--- config.mk ---
export PLATFORM = ihp-sg13g2
export DESIGN_NAME = uart_rx
export DESIGN_NICKNAME = d
export VERILOG_FILES = /design/src/rtl/uart_pkg.sv /design/src/rtl/uart_rx_data_sampling.sv /design/src/rtl/uart_rx.sv
export SDC_FILE = /design/constraint.sdc
export NUM_CORES = 1
export LEC_CHECK = 0
export ABC_AREA = 1
export BUFFER_PORTS_ARGS = -buffer_cell sg13g2_buf_2
export CAP_MARGIN = 40
export CORE_MARGIN = 30
export CORE_UTILIZATION = 48
export CTS_CLUSTER_SIZE = 7
export DETAILED_ROUTE_END_ITERATION = 10
export PLACE_DENSITY = 0.75
export RECOVER_POWER = 25
export SYNTH_ARGS = -nofsm -noshare
export SYNTH_HDL_FRONTEND = slang
export SYNTH_SLANG_ARGS = --single-unit
--- constraint.sdc ---
create_clock -name CLK -period 1.25 [get_ports CLK]
set_input_delay 0.25 -clock CLK [delete_from_list [all_inputs] [get_ports CLK]]
set_output_delay 0.25 -clock CLK [all_outputs]
set_load 0.01 [all_outputs]
--- src/rtl/uart_pkg.sv ---
// Shared UART definitions: FSM state encoding, data width, legal prescale range
// and the majority-vote helper used by the receive oversampler.
package uart_pkg;

    localparam int DATA_W       = 8;
    localparam int PRESCALE_MIN = 8;
    localparam int PRESCALE_MAX = 32;

    localparam logic [2:0] ST_IDLE   = 3'd0;
    localparam logic [2:0] ST_START  = 3'd1;
    localparam logic [2:0] ST_DATA   = 3'd2;
    localparam logic [2:0] ST_PARITY = 3'd3;
    localparam logic [2:0] ST_STOP   = 3'd4;

    typedef enum logic [2:0] {
        S_IDLE   = ST_IDLE,
        S_START  = ST_START,
        S_DATA   = ST_DATA,
        S_PARITY = ST_PARITY,
        S_STOP   = ST_STOP
    } rx_state_e;

    function automatic logic majority3(input logic a, input logic b, input logic c);
        return (a & b) | (a & c) | (b & c);
    endfunction

endpackage

--- src/rtl/uart_rx_data_sampling.sv ---
// Three-point oversampler: captures RX_IN around mid-bit and registers the
// majority value, which is valid from edge_cnt = P/2+2 until the next bit's vote.
module uart_rx_data_sampling
    import uart_pkg::*;
(
    input  logic       CLK,
    input  logic       RST,
    input  logic       RX_IN,
    input  logic [5:0] Prescale,
    input  logic [5:0] edge_cnt,
    input  logic       enable,
    output logic       sampled_bit
);

    logic [5:0] mid;
    logic       s0_q;
    logic       s1_q;
    logic       bit_q;

    assign mid = {1'b0, Prescale[5:1]};

    always_ff @(posedge CLK or negedge RST) begin
        if (!RST) begin
            s0_q  <= 1'b1;
            s1_q  <= 1'b1;
            bit_q <= 1'b1;
        end else if (enable) begin
            if (edge_cnt == mid - 6'd1) s0_q  <= RX_IN;
            if (edge_cnt == mid)        s1_q  <= RX_IN;
            if (edge_cnt == mid + 6'd1) bit_q <= majority3(s0_q, s1_q, RX_IN);
        end
    end

    assign sampled_bit = bit_q;

endmodule

--- src/rtl/uart_rx.sv ---
// UART receiver: start/data/parity/stop framing with oversampled majority voting;
// presents good bytes with a Data_Valid strobe and pulses parity/stop errors.
//
//  state  | meaning
//  IDLE   | line idle, waiting for a low level (frame cycle 0)
//  START  | start bit; a high majority vote means a glitch, back to IDLE
//  DATA   | eight data bits, LSB first
//  PARITY | optional parity bit, mismatch latched into par_err
//  STOP   | stop bit; result pulse issued on the cycle after it ends
module uart_rx
    import uart_pkg::*;
(
    input  logic              CLK,
    input  logic              RST,
    input  logic              RX_IN,
    input  logic              PAR_EN,
    input  logic              PAR_TYP,
    input  logic [5:0]        Prescale,
    output logic [DATA_W-1:0] P_DATA,
    output logic              Data_Valid,
    output logic              Parity_Error,
    output logic              Stop_Error
);

    rx_state_e         state_q, state_d;
    logic [5:0]        edge_cnt_q, edge_cnt_d;
    logic [2:0]        bit_cnt_q, bit_cnt_d;
    logic [DATA_W-1:0] shift_q, shift_d;
    logic [DATA_W-1:0] p_data_q, p_data_d;
    logic              par_en_q, par_en_d;
    logic              par_typ_q, par_typ_d;
    logic              par_err_q, par_err_d;
    logic              dv_q, dv_d;
    logic              perr_q, perr_d;
    logic              serr_q, serr_d;
    logic              sampled_bit;
    logic              bit_end;
    logic              stp_err;

    uart_rx_data_sampling u_sampling (
        .CLK         (CLK),
        .RST         (RST),
        .RX_IN       (RX_IN),
        .Prescale    (Prescale),
        .edge_cnt    (edge_cnt_q),
        .enable      (state_q != S_IDLE),
        .sampled_bit (sampled_bit)
    );

    assign bit_end = (edge_cnt_q == Prescale - 6'd1);
    assign stp_err = ~sampled_bit;

    always_comb begin
        state_d    = state_q;
        bit_cnt_d  = bit_cnt_q;
        shift_d    = shift_q;
        p_data_d   = p_data_q;
        par_en_d   = par_en_q;
        par_typ_d  = par_typ_q;
        par_err_d  = par_err_q;
        dv_d       = 1'b0;
        perr_d     = 1'b0;
        serr_d     = 1'b0;
        edge_cnt_d = (state_q == S_IDLE || bit_end) ? 6'd0 : edge_cnt_q + 6'd1;

        unique case (state_q)
            S_IDLE: begin
                if (!RX_IN) begin
                    state_d    = S_START;
                    edge_cnt_d = 6'd1;
                    bit_cnt_d  = 3'd0;
                    par_err_d  = 1'b0;
                    par_en_d   = PAR_EN;
                    par_typ_d  = PAR_TYP;
                end
            end
            S_START: begin
                if (bit_end) state_d = sampled_bit ? S_IDLE : S_DATA;
            end
            S_DATA: begin
                if (bit_end) begin
                    shift_d[bit_cnt_q] = sampled_bit;
                    bit_cnt_d          = bit_cnt_q + 3'd1;
                    if (bit_cnt_q == 3'd7) state_d = par_en_q ? S_PARITY : S_STOP;
                end
            end
            S_PARITY: begin
                if (bit_end) begin
                    par_err_d = (sampled_bit != (^shift_q ^ par_typ_q));
                    state_d   = S_STOP;
                end
            end
            S_STOP: begin
                // Outcome is registered here so it appears on the first IDLE cycle.
                if (bit_end) begin
                    state_d = S_IDLE;
                    perr_d  = par_err_q;
                    serr_d  = stp_err;
                    if (!par_err_q && !stp_err) begin
                        dv_d     = 1'b1;
                        p_data_d = shift_q;
                    end
                end
            end
            default: state_d = S_IDLE;
        endcase
    end

    always_ff @(posedge CLK or negedge RST) begin
        if (!RST) begin
            state_q    <= S_IDLE;
            edge_cnt_q <= 6'd0;
            bit_cnt_q  <= 3'd0;
            shift_q    <= '0;
            p_data_q   <= '0;
            par_en_q   <= 1'b0;
            par_typ_q  <= 1'b0;
            par_err_q  <= 1'b0;
            dv_q       <= 1'b0;
            perr_q     <= 1'b0;
            serr_q     <= 1'b0;
        end else begin
            state_q    <= state_d;
            edge_cnt_q <= edge_cnt_d;
            bit_cnt_q  <= bit_cnt_d;
            shift_q    <= shift_d;
            p_data_q   <= p_data_d;
            par_en_q   <= par_en_d;
            par_typ_q  <= par_typ_d;
            par_err_q  <= par_err_d;
            dv_q       <= dv_d;
            perr_q     <= perr_d;
            serr_q     <= serr_d;
        end
    end

    always_ff @(posedge CLK) begin
        if (RST && state_q != S_IDLE)
            assert (Prescale >= 6'(PRESCALE_MIN) && Prescale <= 6'(PRESCALE_MAX) && !Prescale[0]);
    end

    assign P_DATA       = p_data_q;
    assign Data_Valid   = dv_q;
    assign Parity_Error = perr_q;
    assign Stop_Error   = serr_q;

endmodule

## After elaboration in Yosys (flattened, before gate mapping)

Index checks and enable logic that the tools add are counted.
Widths: inputs -> output; s select.

- Reduce and logical (&&, ||, !) cells: 18
- Mux-type cells: 28
- Eq/ne operators: 16
- Add/subtract/negate cells: 5
- Bitwise logic cells: 8
- Order comparisons: 2

Operator list:

| kind | count |
|---|---|
| $mux 3 | 9 |
| $eq 6x6->1 | 3 |
| $mux 6 | 3 |
| $pmux 3 s5 | 1 |
| $ne 2x2->1 const B | 6 |
| $mux 1 | 10 |
| $reduce_and 2->1 | 5 |
| $reduce_and 3->1 | 3 |
| $bwmux 8 | 1 |
| $reduce_xor 8->1 | 1 |
| $add 5x1->6 const B | 1 |
| $add 6x1->6 const B | 1 |
| $eq 3x2->1 const B | 2 |
| $eq 3x3->1 const B | 2 |
| $eq 6x5->1 | 1 |
| $pmux 3 s2 | 1 |
| $reduce_and 6->1 | 1 |
| $sub 5x1->6 const B | 1 |
| $sub 6x1->6 const B | 1 |
| $lt 3x4->1 const B | 1 |
| $reduce_bool 2->1 | 2 |
| $add 3x1->3 const B | 1 |
| $and 1x1->1 | 3 |
| $demux 1 s3 | 1 |
| other kinds (13) | 16 |

- Output and inout port bits: 11
- Word-level logic and storage cells: 91
- Bits in registers: 37
- Input bits: 11

## Depth between registers and ports, before layout

Gate-level depths: netlist (run 1).

- Depth in word-level cells: 6
- Mapped depth: 12
- Gate-level depth less buffers: 12

## Cells and area by module

Synthesis (run 1) repeated with hierarchy kept, for this count alone.

- Cells, all modules: 286
- Area, all modules: 4077.0 um^2

By module, submodules not included:

| module | cells each | seq. area each (um^2) | area an instance (um^2) | instances |
|---|---|---|---|---|
| uart_rx | 208 | 1665.6 | 3291.3 | 1 |
| uart_rx_data_sampling | 78 | 147.0 | 785.6 | 1 |

## Least setup slack after synthesis (run 1)

OpenSTA, ideal clock, no wires.

- Kind: input port to flip-flop
- Start: input Prescale[1]
- End: register p_data_q[0] (netlist: P_DATA[0])
- Setup time: 127 ps
- Setup slack: -46 ps
- Required time: 1123 ps
- Cell stages on the path: 8
- Buffers on the path: 1
- Arrival time: 1169 ps
- Path through: nor2_2 > nand4_1 > xnor2_1 > nand3_1 > nor2_2 > nand2_2 > buf_4 > o21ai_1

- Cells in the longest elaborated chain, start to end: 3

Ends and longest elaborated chain:

| item | line | text |
|---|---|---|
| from (decl) | uart_rx.sv:18 | `input logic [5:0] Prescale,` |
| $sub 6x1->6 | uart_rx.sv:50 | `assign bit_end = (edge_cnt_q == Prescale - 6'd1);` |
| $eq 6x6->1 | uart_rx.sv:50 |  |
| $reduce_and 3->1 (no line) | -- |  |
| to (signal assigned) | uart_rx.sv:127 | `p_data_q <= p_data_d;` |
| to (decl) | uart_rx.sv:29 | `logic [DATA_W-1:0] p_data_q, p_data_d;` |

Every way passes these cells.
A chain may end at the register's enable or synchronous reset.

## Worst setup path after layout (run 1)

- Start: input Prescale[2]
- End: register par_err_q

- Cells in the longest elaborated chain, start to end: 4

Ends and longest elaborated chain:

| item | line | text |
|---|---|---|
| $sub 6x1->6 | uart_rx.sv:50 |  |
| $eq 6x6->1 | uart_rx.sv:50 |  |
| $ne 2x2->1 (no line) | -- |  |
| $reduce_and 3->1 (no line) | -- |  |
| to (signal assigned) | uart_rx.sv:130 | `par_err_q <= par_err_d;` |
| to (decl) | uart_rx.sv:32 | `logic par_err_q, par_err_d;` |

Every way passes these cells.

==> impl_metrics.prom, run 1 <==
# TYPE chip_impl_metric gauge
chip_impl_metric{name="finish.net_count",unit=""} 351
chip_impl_metric{name="cellPowerDensity",unit="nW/um^2"} 790
chip_impl_metric{name="timing.setup.tns",unit="ps"} -12.5
chip_impl_info{name="dominant_combinational_cell_family_by_area_after_synthesis",value="simple AND/OR/NAND/NOR gates"} 1
chip_impl_metric{name="grt_antenna_before_repair",unit=""} 0
chip_impl_metric{name="detail_route.vias_per_cell",unit=""} 5.52
chip_impl_metric{name="insertedDiodeCount",unit=""} 0
chip_impl_metric{name="fillCellCount",unit=""} 426
chip_impl_metric{name="wl_per_cell",unit="um"} 19.3
chip_impl_metric{name="compound_cell_area_share_of_the_yosys_netlist",unit=""} 0.0930
chip_impl_metric{name="syn-num-nets",unit=""} 277
chip_impl_metric{name="clk_path_buf_depth",unit=""} 2
chip_impl_metric{name="critical_path.max_fanout",unit=""} 4
chip_impl_metric{name="layout_min_cycle_time",unit="ps"} 1260
chip_impl_metric{name="post_synth_and_or_nand_nor_area_fraction",unit=""} 0.284
chip_impl_info{name="startpoint_type",value="input port"} 1
chip_impl_info{name="crit_type",value="in2reg"} 1
chip_impl_metric{name="post_synth_xor_area_fraction",unit=""} 0.0806
chip_impl_metric{name="timing.critical_path.arrival",unit="ps"} 1370
chip_impl_metric{name="final-seq-area",unit="um^2"} 1810
chip_impl_metric{name="setup_viol",unit=""} 1
chip_impl_metric{name="mappedNetlistArea",unit="um^2"} 3780
chip_impl_metric{name="die_width",unit="um"} 149
chip_impl_metric{name="timing.max_cap.violations",unit=""} 0
chip_impl_metric{name="total_number_of_clock_tree_sinks",unit=""} 37
chip_impl_metric{name="remaining_drcs",unit=""} 0
chip_impl_metric{name="pin_count_of_the_biggest_net_entering_global_routing",unit=""} 9
chip_impl_metric{name="core-area",unit="um^2"} 7680
chip_impl_metric{name="postLayoutSetupSlackWorst",unit="ps"} -12.5
chip_impl_metric{name="drt_wl_total",unit="um"} 6580
chip_impl_info{name="clk_root_buffer_cell",value="buf_4"} 1
chip_impl_info{name="synth.top_cells.by_area",value="dfrbpq_1 48%, nand2_1 11%, xnor2_1 6.5%"} 1
chip_impl_metric{name="cts_hold_buffers",unit=""} 0
chip_impl_metric{name="num_rows",unit=""} 23
chip_impl_metric{name="floorplan.die_area",unit="um^2"} 22100
chip_impl_metric{name="grt_first_pass_wirelength",unit="um"} 10400
chip_impl_metric{name="timing_max_transition_violations_final",unit=""} 0
chip_impl_metric{name="dp_slack",unit="ps"} -224
chip_impl_metric{name="final.period_utilization",unit=""} 1.01
chip_impl_metric{name="finalPower",unit="mW"} 3.62
chip_impl_metric{name="worst-endpoint-required",unit="ps"} 1350
chip_impl_info{name="failed_checks",value="negative setup slack"} 1
chip_impl_metric{name="ant_nets",unit=""} 0
chip_impl_metric{name="multi_input_area",unit="um^2"} 1810
chip_impl_metric{name="dr_total_vias",unit=""} 1884
chip_impl_metric{name="syn_to_final_growth",unit="%"} 21.0
chip_impl_metric{name="yosys_warnings",unit=""} 1
chip_impl_metric{name="post_syn_area_per_cell",unit="um^2"} 14.2
chip_impl_info{name="min_path_type",value="in2reg"} 1
chip_impl_metric{name="die_y",unit="um"} 149
chip_impl_metric{name="seq_area_frac_synth",unit=""} 0.479
chip_impl_metric{name="clk_latency",unit="ps"} 220
chip_impl_metric{name="fin_worst_skew",unit="ps"} 4.47
chip_impl_metric{name="syn_inst",unit=""} 266
chip_impl_metric{name="muxShareOfSynthArea",unit=""} 0.00480
chip_impl_metric{name="globalRoute.totalOverflow",unit=""} 0
chip_impl_metric{name="detailedPlacementHpwl",unit="um"} 5240
chip_impl_metric{name="final_wtd_congestion",unit=""} 0.472
chip_impl_metric{name="post-route-util",unit=""} 0.596
chip_impl_metric{name="drtPass1Iterations",unit=""} 4
chip_impl_metric{name="number_of_clock_buffers_inserted_by_tritoncts",unit=""} 9
chip_impl_metric{name="fmax",unit="MHz"} 792
chip_impl_info{name="yosys.area.top_type",value="dfrbpq_1"} 1
chip_impl_metric{name="clk_pin_slew_worst_paths",unit="ps"} 40
chip_impl_metric{name="floorplan.initialDensity",unit=""} 0.493
chip_impl_metric{name="cts_htree_levels",unit=""} 3
chip_impl_metric{name="drive_gt1_frac",unit=""} 0.164
chip_impl_info{name="grt_setup_unrepaired",value="true"} 1
chip_impl_metric{name="groute.usage.overall",unit=""} 0.0410
chip_impl_metric{name="slew_headroom",unit=""} 0.896
chip_impl_metric{name="io_buffer_count",unit=""} 21
chip_impl_info{name="tritoncts",value="built"} 1
chip_impl_metric{name="finalHoldViolations",unit=""} 0
chip_impl_metric{name="power.static_leakage",unit="nW"} 217
chip_impl_metric{name="synth_top_area_share",unit=""} 0.479
chip_impl_metric{name="fanout_violations",unit=""} 0
chip_impl_metric{name="synthDistinctLibCells",unit=""} 25
chip_impl_metric{name="synth.ff_latch_count",unit=""} 37
chip_impl_info{name="endpoint_kind",value="flip-flop"} 1
chip_impl_metric{name="io-pin-count",unit=""} 22
chip_impl_metric{name="n_tap_cell",unit=""} 0
chip_impl_metric{name="largest_voltage_drop_on_the_vdd_net",unit="mV"} 5.75
chip_impl_metric{name="max_slew.worst_pin.slew",unit="ps"} 260
chip_impl_info{name="outcome",value="complete, but fails checks"} 1
chip_impl_metric{name="first_iter_violations",unit=""} 116
chip_impl_metric{name="grt_pass1_vias",unit=""} 1862
flip-flops by register name, summed over array words and instances (netlist names):
signal / count
shift_q: 8
edge_cnt_q: 6
u_sampling.sampled_bit: 1
bit_cnt_q: 3
par_err_q: 1
Data_Valid: 1
Stop_Error: 1
par_en_q: 1
P_DATA: 8
u_sampling.s1_q: 1
u_sampling.s0_q: 1
state_q: 3
par_typ_q: 1
Parity_Error: 1
final timing paths:
path	depth (start not counted)	to	startpoint	slack, ps
min in group asynchronous	1	P_DATA[2]	RST	310
min	2	u_sampling.s1_q	RX_IN	200
max	12	par_err_q	Prescale[2]	-10
max reg2reg	11	par_err_q	edge_cnt_q[1]	40
min reg2reg	2	P_DATA[6]	P_DATA[6]	290
max in group asynchronous	3	u_sampling.s0_q	RST	500
critical path, cell delays in order:
cell	delay, ps
buf_16	60
nor2_2	80
nand4_1	190
xnor2_1	120
nand3_1	140
nor2_2	110
buf_2	110
inv_2	50
nand2b_2	60
buf_1	80
nand3b_1	80
nand2_1	40
power breakdown:
group	switching, mW	total [mW]	internal (mW)
clock	0.258	0.529	0.271
sequential	0.133	2.05	1.92
combinational	0.586	1.04	0.452
total	0.976	3.62	2.64
repair_timing:
| action | CTS | global route |
|---|---|---|
| setup buffers | 0 | 6 |
| endpoints found under the setup margin | 0 | 26 |
| gates resized for setup | 0 | 12 |
metal layers:
metal	up-vias	wire length [um]	GRT usage
Metal1	1043	-	-
Metal2	810	3570	0.100
Metal3	31	2840	0.0674
Metal4	0	173	0
Metal5	-	0	0
final cells by class:
class	instances	area share
flip-flops and latches	37	0.396
multi-input cells	191	0.394
repair buffers	65	0.134
inverters	36	0.0432
clock buffers	9	0.0285
clock inverters	3	0.00357
placed cells by master (no fill, tap or decap):
master	synthesis	final
buf_2	0	23
nor2_2	2	2
nand4_1	7	7
buf_16	0	1
mux2_1	1	1
nor3_2	1	4
o21ai_1	22	22
buf_4	1	11
and2_1	1	1
nand2_2	1	10
inv_1	35	38
nand2b_2	1	1
buf_1	1	36
nand3_1	16	16
nand3b_1	2	2
xnor2_1	17	17
nor3_1	14	11
nand2_1	55	46
buf_8	0	3
nor2b_1	1	1
a22oi_1	2	2
nor2_1	28	28
a21o_1	1	1
xor2_1	4	4
a21oi_1	13	13
nand2b_1	2	2
dfrbpq_1	37	37
inv_2	1	1
Yosys cell counts:
cell / instances
buf_4: 1
a21oi_1: 13
dfrbpq_1: 37
xor2_1: 4
o21ai_1: 22
nor3_2: 1
nand2b_1: 2
inv_1: 35
nor2_2: 2
nand2_1: 55
nor2_1: 28
nand2_2: 1
nand4_1: 7
buf_1: 1
nand3b_1: 2
nand2b_2: 1
xnor2_1: 17
nor2b_1: 1
nor3_1: 14
nand3_1: 16
inv_2: 1
and2_1: 1
mux2_1: 1
a21o_1: 1
a22oi_1: 2
stage by stage:
step	hold slack, ps	cell area, um^2	std cells
floorplan	265	3790	266
global placement	277	4290	323
detailed placement	280	4290	323
CTS	194	4440	335
global route	185	4580	341
finish	204	4580	341
kinds of logic (layout without fill, tap and decap cells):
group                     Yosys count  after routing
and+or+nand+nor                   131            131
AOI/OAI and AO/OA                  38             38
buffers and inverters              38            113
DFF                                37             37
xor gates and xnor gates           21             21
muxes                               1              1
Power figures use the tool's default switching activity.
==> run 2: changes to the inputs <==
--- a/config.mk
+++ b/config.mk
@@ -6,13 +6,13 @@
 export NUM_CORES = 1
 export LEC_CHECK = 0
 export ABC_AREA = 1
-export BUFFER_PORTS_ARGS = -buffer_cell sg13g2_buf_2
 export CAP_MARGIN = 40
-export CORE_MARGIN = 30
+export CORE_MARGIN = 25
 export CORE_UTILIZATION = 48
 export CTS_CLUSTER_SIZE = 7
 export DETAILED_ROUTE_END_ITERATION = 10
-export PLACE_DENSITY = 0.75
+export DONT_BUFFER_PORTS = 1
+export PLACE_DENSITY = 0.72
 export RECOVER_POWER = 25
 export SYNTH_ARGS = -nofsm -noshare
 export SYNTH_HDL_FRONTEND = slang
==> run 2 against run 1 <==
Net effect: the run now ends clean; design area shrank 9.5%; global-route usage grew 0.45 points; non-clock buffer count shrank 43; critical path depth shrank 2; cell count shrank 13%; sequential cell count is the same; critical endpoint is now shift_q[0].
==> impl_metrics.prom, run 2 (same netlist as run 1, synthesis figures left out) <==
# TYPE chip_impl_metric gauge
chip_impl_info{name="outcome",value="finished, final reports clean"} 1
chip_impl_metric{name="pin_count_of_the_biggest_net_entering_global_routing",unit=""} 38
chip_impl_info{name="crit_type",value="reg2reg"} 1
chip_impl_info{name="final_common_cell",value="nand2_1"} 1
chip_impl_metric{name="die_y",unit="um"} 139
chip_impl_metric{name="max_slew.worst_pin.slew",unit="ps"} 250
chip_impl_metric{name="cts_htree_levels",unit=""} 3
chip_impl_metric{name="number_of_clock_buffers_inserted_by_tritoncts",unit=""} 9
chip_impl_metric{name="fin_worst_skew",unit="ps"} 7.00
chip_impl_metric{name="routed-wl-metal3",unit="um"} 2670
chip_impl_metric{name="detailedPlacementHpwl",unit="um"} 4550
chip_impl_metric{name="cellPowerDensity",unit="nW/um^2"} 848
chip_impl_metric{name="finalPower",unit="mW"} 3.51
chip_impl_metric{name="ant_nets",unit=""} 0
chip_impl_metric{name="wl_metal4",unit="um"} 123
chip_impl_metric{name="critical_path.max_fanout",unit=""} 5
chip_impl_metric{name="grt_first_pass_wirelength",unit="um"} 10200
chip_impl_metric{name="reg2reg_depth",unit=""} 10
chip_impl_metric{name="fanout_violations",unit=""} 0
chip_impl_metric{name="post-route-util",unit=""} 0.539
chip_impl_metric{name="slew_headroom",unit=""} 0.900
chip_impl_info{name="endpoint_kind",value="flip-flop"} 1
chip_impl_metric{name="first_iter_violations",unit=""} 104
chip_impl_info{name="crit_path_start",value="edge_cnt_q[1]"} 1
chip_impl_info{name="final_cell_mix",value="49 x nand2_1, 38 x inv_1, 37 x dfrbpq_1"} 1
chip_impl_info{name="clk_root_buffer_cell",value="buf_4"} 1
chip_impl_metric{name="insertedDiodeCount",unit=""} 0
chip_impl_info{name="grt_setup_unrepaired",value="true"} 1
chip_impl_metric{name="drtPass1Iterations",unit=""} 4
chip_impl_metric{name="die_width",unit="um"} 139
chip_impl_metric{name="total_number_of_clock_tree_sinks",unit=""} 37
chip_impl_metric{name="worst-endpoint-required",unit="ps"} 1360
chip_impl_metric{name="globalRoute.totalOverflow",unit=""} 0
chip_impl_metric{name="dp_slack",unit="ps"} -107
chip_impl_metric{name="floorplan.die_area",unit="um^2"} 19300
chip_impl_metric{name="holdPathStages",unit=""} 1
chip_impl_metric{name="clk_path_buf_depth",unit=""} 2
chip_impl_metric{name="layout_min_cycle_time",unit="ps"} 1150
chip_impl_metric{name="timing.max_cap.violations",unit=""} 0
chip_impl_metric{name="clk_latency",unit="ps"} 220
chip_impl_metric{name="num_rows",unit=""} 23
chip_impl_metric{name="timing.critical_path.arrival",unit="ps"} 1260
chip_impl_metric{name="final.period_utilization",unit=""} 0.922
chip_impl_metric{name="final_wtd_congestion",unit=""} 0.480
chip_impl_metric{name="cts_hold_buffers",unit=""} 0
chip_impl_metric{name="n_tap_cell",unit=""} 0
chip_impl_metric{name="power.static_leakage",unit="nW"} 236
chip_impl_metric{name="drive_gt1_frac",unit=""} 0.0906
chip_impl_metric{name="io-pin-count",unit=""} 22
chip_impl_metric{name="wl_metal2",unit="um"} 3120
chip_impl_metric{name="dr_total_vias",unit=""} 1751
chip_impl_metric{name="io_buffer_count",unit=""} 0
chip_impl_metric{name="detail_route.vias_per_cell",unit=""} 5.88
chip_impl_info{name="min_path_type",value="in2reg"} 1
chip_impl_metric{name="clk_pin_slew_worst_paths",unit="ps"} 40
chip_impl_metric{name="finish.net_count",unit=""} 308
chip_impl_info{name="reg2reg_from",value="edge_cnt_q[1]"} 1
chip_impl_metric{name="grt_pass1_vias",unit=""} 1743
chip_impl_metric{name="timing_max_transition_violations_final",unit=""} 0
chip_impl_metric{name="wl_per_cell",unit="um"} 19.8
chip_impl_metric{name="grt_antenna_before_repair",unit=""} 0
chip_impl_metric{name="fmax",unit="MHz"} 868
chip_impl_info{name="hp-start",value="RX_IN"} 1
chip_impl_metric{name="remaining_drcs",unit=""} 0
chip_impl_metric{name="largest_voltage_drop_on_the_vdd_net",unit="mV"} 6.71
chip_impl_metric{name="postLayoutSetupSlackWorst",unit="ps"} 97.4
chip_impl_metric{name="finalHoldViolations",unit=""} 0
chip_impl_metric{name="drt_wl_total",unit="um"} 5910
chip_impl_metric{name="floorplan.initialDensity",unit=""} 0.493
chip_impl_metric{name="core-area",unit="um^2"} 7680
chip_impl_metric{name="setup_viol",unit=""} 0
chip_impl_metric{name="groute.usage.overall",unit=""} 0.0455
chip_impl_metric{name="syn_to_final_growth",unit="%"} 9.50
chip_impl_info{name="tritoncts",value="built"} 1
chip_impl_info{name="startpoint_type",value="flip-flop"} 1
[run 2: changes by cell type in the layout (fill, tap and decap cells not counted)]
cell and delta:
nor2b_2 +1, nand2_1 +3, buf_16 -1, buf_8 -1, nand2_2 -3, nor3_1 +3
buf_2 -22, buf_1 -19, nor2b_1 -1, nor3_2 -3
[run 2: critical path: stages, from the launching register on]
cell and delay [ps]:
dfrbpq_1 180, xnor2_1 120, nand2_1 50, o21ai_1 60, a21oi_1 90, nand2_2 70
nor2_2 130, buf_2 120, nand3_1 90, nor2_1 80, a21oi_1 40
[run 2: layout make-up]
type                    instances  area, um^2
clock inverters                 3        16.3
multi-input cells             191        1780
flip-flops and latches         37        1810
fillers                       451        3540
clock buffers                   9         131
inverters                      36         198
repair buffers                 22         209
[run 2: worst paths after layout]
path	to	slack, ps
worst max register to register	shift_q[0]	100
worst min-delay path	u_sampling.s0_q	100
max in group asynchronous	Data_Valid	1080
min in group asynchronous	bit_cnt_q[0]	130
worst max-delay path	shift_q[0]	100
worst min register to register	u_sampling.s0_q	300
[run 2: metrics by stage]
step	TNS, ps	hold slack [ps]	area [um^2]	instances
after global placement	-812	279	3960	284
after detailed placement	-1910	284	3960	284
final	0	104	4140	298
after CTS	0	94.9	4110	296
after floorplan	-370	265	3790	266
after global routing	-607	79.8	4140	298
[run 2: report_power, final]
group | switching (mW) | internal (mW)
Combinational | 0.522 | 0.412
Clock | 0.266 | 0.271
Sequential | 0.127 | 1.92
[run 2: repair_timing]
item	4_1_cts	5_1_grt
endpoints found under the setup margin	0	29
setup buffers	0	2
gates resized for setup	0	5
endpoints found under the hold margin	0	0
[run 2: routing by layer]
metal / track usage / vias to the layer above / part of all wire
Metal1: - / 966 / -
Metal2: 0.112 / 760 / 0.53
Metal3: 0.0739 / 25 / 0.45
Metal4: 0 / 0 / 0.021
Metal5: 0 / - / 0
==> run 3: changes to the inputs <==
--- a/config.mk
+++ b/config.mk
@@ -8,11 +8,11 @@
 export ABC_AREA = 1
 export CAP_MARGIN = 40
 export CORE_MARGIN = 25
-export CORE_UTILIZATION = 48
+export CORE_UTILIZATION = 55
 export CTS_CLUSTER_SIZE = 7
 export DETAILED_ROUTE_END_ITERATION = 10
 export DONT_BUFFER_PORTS = 1
-export PLACE_DENSITY = 0.72
+export PLACE_DENSITY = 0.8
 export RECOVER_POWER = 25
 export SYNTH_ARGS = -nofsm -noshare
 export SYNTH_HDL_FRONTEND = slang
==> run 3 against run 2 <==
Net effect: clock power decreased by 2%; clock skew is 2.8 ps lower; core utilization grew 10 points; via count up 0.69%; critical path depth unchanged; sequential power is essentially flat.
==> impl_metrics.prom, run 3 (same netlist as run 1, synthesis figures left out) <==
# TYPE chip_impl_metric gauge
chip_impl_info{name="clk_root_buffer_cell",value="buf_4"} 1
chip_impl_info{name="crit_type",value="reg2reg"} 1
chip_impl_metric{name="final_wtd_congestion",unit=""} 0.498
chip_impl_info{name="tritoncts",value="built"} 1
chip_impl_metric{name="number_of_clock_buffers_inserted_by_tritoncts",unit=""} 9
chip_impl_metric{name="critPathMaxStageDelay",unit="ps"} 200
chip_impl_metric{name="final-seq-area",unit="um^2"} 1810
chip_impl_metric{name="setup_viol",unit=""} 0
chip_impl_metric{name="clk_pin_slew_worst_paths",unit="ps"} 40
chip_impl_metric{name="first_iter_violations",unit=""} 56
chip_impl_metric{name="fmax",unit="MHz"} 833
chip_impl_metric{name="grt_first_pass_wirelength",unit="um"} 10100
chip_impl_metric{name="clk_latency",unit="ps"} 220
chip_impl_info{name="startpoint_type",value="flip-flop"} 1
chip_impl_metric{name="grt_antenna_before_repair",unit=""} 0
chip_impl_metric{name="hold-worst-slack",unit="ps"} 114
chip_impl_metric{name="timing.max_cap.violations",unit=""} 0
chip_impl_metric{name="finalHoldViolations",unit=""} 0
chip_impl_metric{name="finish.net_count",unit=""} 310
chip_impl_metric{name="detailedPlacementHpwl",unit="um"} 4730
chip_impl_metric{name="remaining_drcs",unit=""} 0
chip_impl_metric{name="drt_wl_total",unit="um"} 6040
chip_impl_metric{name="worst-endpoint-required",unit="ps"} 1350
chip_impl_metric{name="slew_headroom",unit=""} 0.877
chip_impl_info{name="grt_setup_unrepaired",value="true"} 1
chip_impl_metric{name="internal_power",unit="mW"} 2.60
chip_impl_metric{name="syn_to_final_growth",unit="%"} 10.5
chip_impl_metric{name="drive_gt1_frac",unit=""} 0.100
chip_impl_metric{name="wl_per_cell",unit="um"} 20.1
chip_impl_metric{name="io_buffer_count",unit=""} 0
chip_impl_info{name="min_path_type",value="in2reg"} 1
chip_impl_metric{name="dr_total_vias",unit=""} 1763
chip_impl_metric{name="die_width",unit="um"} 133
chip_impl_metric{name="globalRoutemetal2Util",unit=""} 0.125
chip_impl_metric{name="floorplan.initialDensity",unit=""} 0.581
chip_impl_metric{name="multi_input_area",unit="um^2"} 1780
chip_impl_metric{name="post-route-util",unit=""} 0.641
chip_impl_metric{name="power.share.sequential",unit=""} 0.582
chip_impl_metric{name="largest_voltage_drop_on_the_vdd_net",unit="mV"} 9.99
chip_impl_info{name="path_cells",value="xnor2_1 -> nand2_1 -> o21ai_1 -> a21oi_2 -> nand2_2 -> nor2_2 -> buf_2 -> nand3_1 -> nor2_1 -> a21oi_1"} 1
chip_impl_metric{name="critical_path.max_fanout",unit=""} 5
chip_impl_metric{name="insertedDiodeCount",unit=""} 0
chip_impl_metric{name="power.static_leakage",unit="nW"} 160
chip_impl_metric{name="fin_worst_skew",unit="ps"} 4.16
chip_impl_metric{name="cts_hold_buffers",unit=""} 0
chip_impl_metric{name="pin_count_of_the_biggest_net_entering_global_routing",unit=""} 38
chip_impl_info{name="busiest_layer",value="Metal2"} 1
chip_impl_metric{name="clock_power_share",unit=""} 0.149
chip_impl_metric{name="drtPass1Iterations",unit=""} 4
chip_impl_metric{name="timing_max_transition_violations_final",unit=""} 0
chip_impl_metric{name="io-pin-count",unit=""} 22
chip_impl_metric{name="total_number_of_clock_tree_sinks",unit=""} 37
chip_impl_metric{name="globalRoute.totalOverflow",unit=""} 0
chip_impl_metric{name="clk_path_buf_depth",unit=""} 2
chip_impl_metric{name="grtUsagemetal4",unit=""} 0
chip_impl_metric{name="cts_htree_levels",unit=""} 3
chip_impl_metric{name="groute.usage.overall",unit=""} 0.0498
chip_impl_metric{name="power.net_switching",unit="mW"} 0.935
chip_impl_metric{name="grt_pass1_vias",unit=""} 1777
chip_impl_metric{name="switching_share",unit=""} 0.265
chip_impl_metric{name="final.period_utilization",unit=""} 0.960
chip_impl_metric{name="die_y",unit="um"} 133
chip_impl_metric{name="max_slew.worst_pin.slew",unit="ps"} 307
chip_impl_info{name="final_cell_mix",value="49 x nand2_1, 38 x inv_1, 36 x dfrbpq_1"} 1
chip_impl_metric{name="ant_nets",unit=""} 0
chip_impl_metric{name="layout_min_cycle_time",unit="ps"} 1200
chip_impl_metric{name="cellPowerDensity",unit="nW/um^2"} 846
chip_impl_metric{name="fanout_violations",unit=""} 0
chip_impl_metric{name="floorplan.die_area",unit="um^2"} 17700
chip_impl_metric{name="detail_route.vias_per_cell",unit=""} 5.88
chip_impl_metric{name="share_comb_of_total_power",unit=""} 0.269
chip_impl_metric{name="num_rows",unit=""} 21
chip_impl_metric{name="fillCellCount",unit=""} 359
chip_impl_info{name="endpoint_kind",value="flip-flop"} 1
chip_impl_metric{name="timing.critical_path.arrival",unit="ps"} 1300
chip_impl_metric{name="finalPower",unit="mW"} 3.53
chip_impl_info{name="critPathSlowestCell",value="dfrbpq_2"} 1
chip_impl_info{name="final_common_cell",value="nand2_1"} 1
chip_impl_info{name="outcome",value="finished, final reports clean"} 1
chip_impl_metric{name="core-area",unit="um^2"} 6520
chip_impl_metric{name="use_metal3",unit=""} 0.0795
chip_impl_metric{name="n_tap_cell",unit=""} 0
-- run 3: worst paths after layout --
| kind | depth (start not counted) | slack, ps | start | end |
|---|---|---|---|---|
| setup reg to reg | 10 | 50 | edge_cnt_q[1] | shift_q[3] |
| min in group asynchronous | 0 | 130 | RST | edge_cnt_q[1] |
| max in group asynchronous | 0 | 1090 | RST | state_q[2] |
| setup / recovery | 10 | 50 | edge_cnt_q[1] | shift_q[3] |
| hold reg to reg | 2 | 300 | u_sampling.s0_q | u_sampling.s0_q |
| hold / removal | 1 | 110 | RX_IN | u_sampling.s0_q |
-- run 3: per-stage QoR --
stage | instance area (um^2) | std cells | setup slack, ps | TNS (ps)
final | 4180 | 300 | 49.9 | 0
after global routing | 4180 | 300 | -62.1 | -249
after CTS | 4120 | 297 | 10.2 | 0
after detailed placement | 3960 | 284 | -154 | -2980
after global placement | 3960 | 284 | -75.4 | -842
after floorplan | 3790 | 266 | -46.3 | -370
-- run 3: repair_timing --
action,CTS,global route
resized for setup,0,8
setup endpoints to repair,4,32
setup buffers,1,5
pin swaps,2,10
cloned,0,0
-- run 3: layer usage --
metal | wire length (um) | vias up | part of all wire
Metal4 | 140 | 0 | 0.023
Metal1 | - | 961 | -
Metal3 | 2680 | 35 | 0.44
Metal5 | 0 | - | 0
Metal2 | 3220 | 767 | 0.53
-- run 3: area by class of cell --
| cell class | count | area share |
|---|---|---|
| multi-input cells | 191 | 0.426 |
| flip-flops and latches | 37 | 0.434 |
| clock inverters | 3 | 0.00391 |
| inverters | 36 | 0.0473 |
| clock buffers | 9 | 0.0313 |
| repair buffers | 24 | 0.0578 |
-- run 3: critical path: cells and delay by family, from the launching register on --
kind / cells / cell delay [ps]
DFF: 1 / 200
buffers and inverters: 1 / 130
xor gates and xnor gates: 1 / 130
and+or+nand+nor: 5 / 450
AOI/OAI and AO/OA: 3 / 190
-- run 3: power by group through the flow --
stage               registers [mW]  logic [mW]  clock network (mW)
finish                        2.06       0.951               0.526
CTS                           2.06       0.927               0.539
detailed placement            2.07       0.920                   0
global route                  2.09        1.08               0.589
floorplan                     2.05       0.679                   0
global placement              2.07       0.888                   0
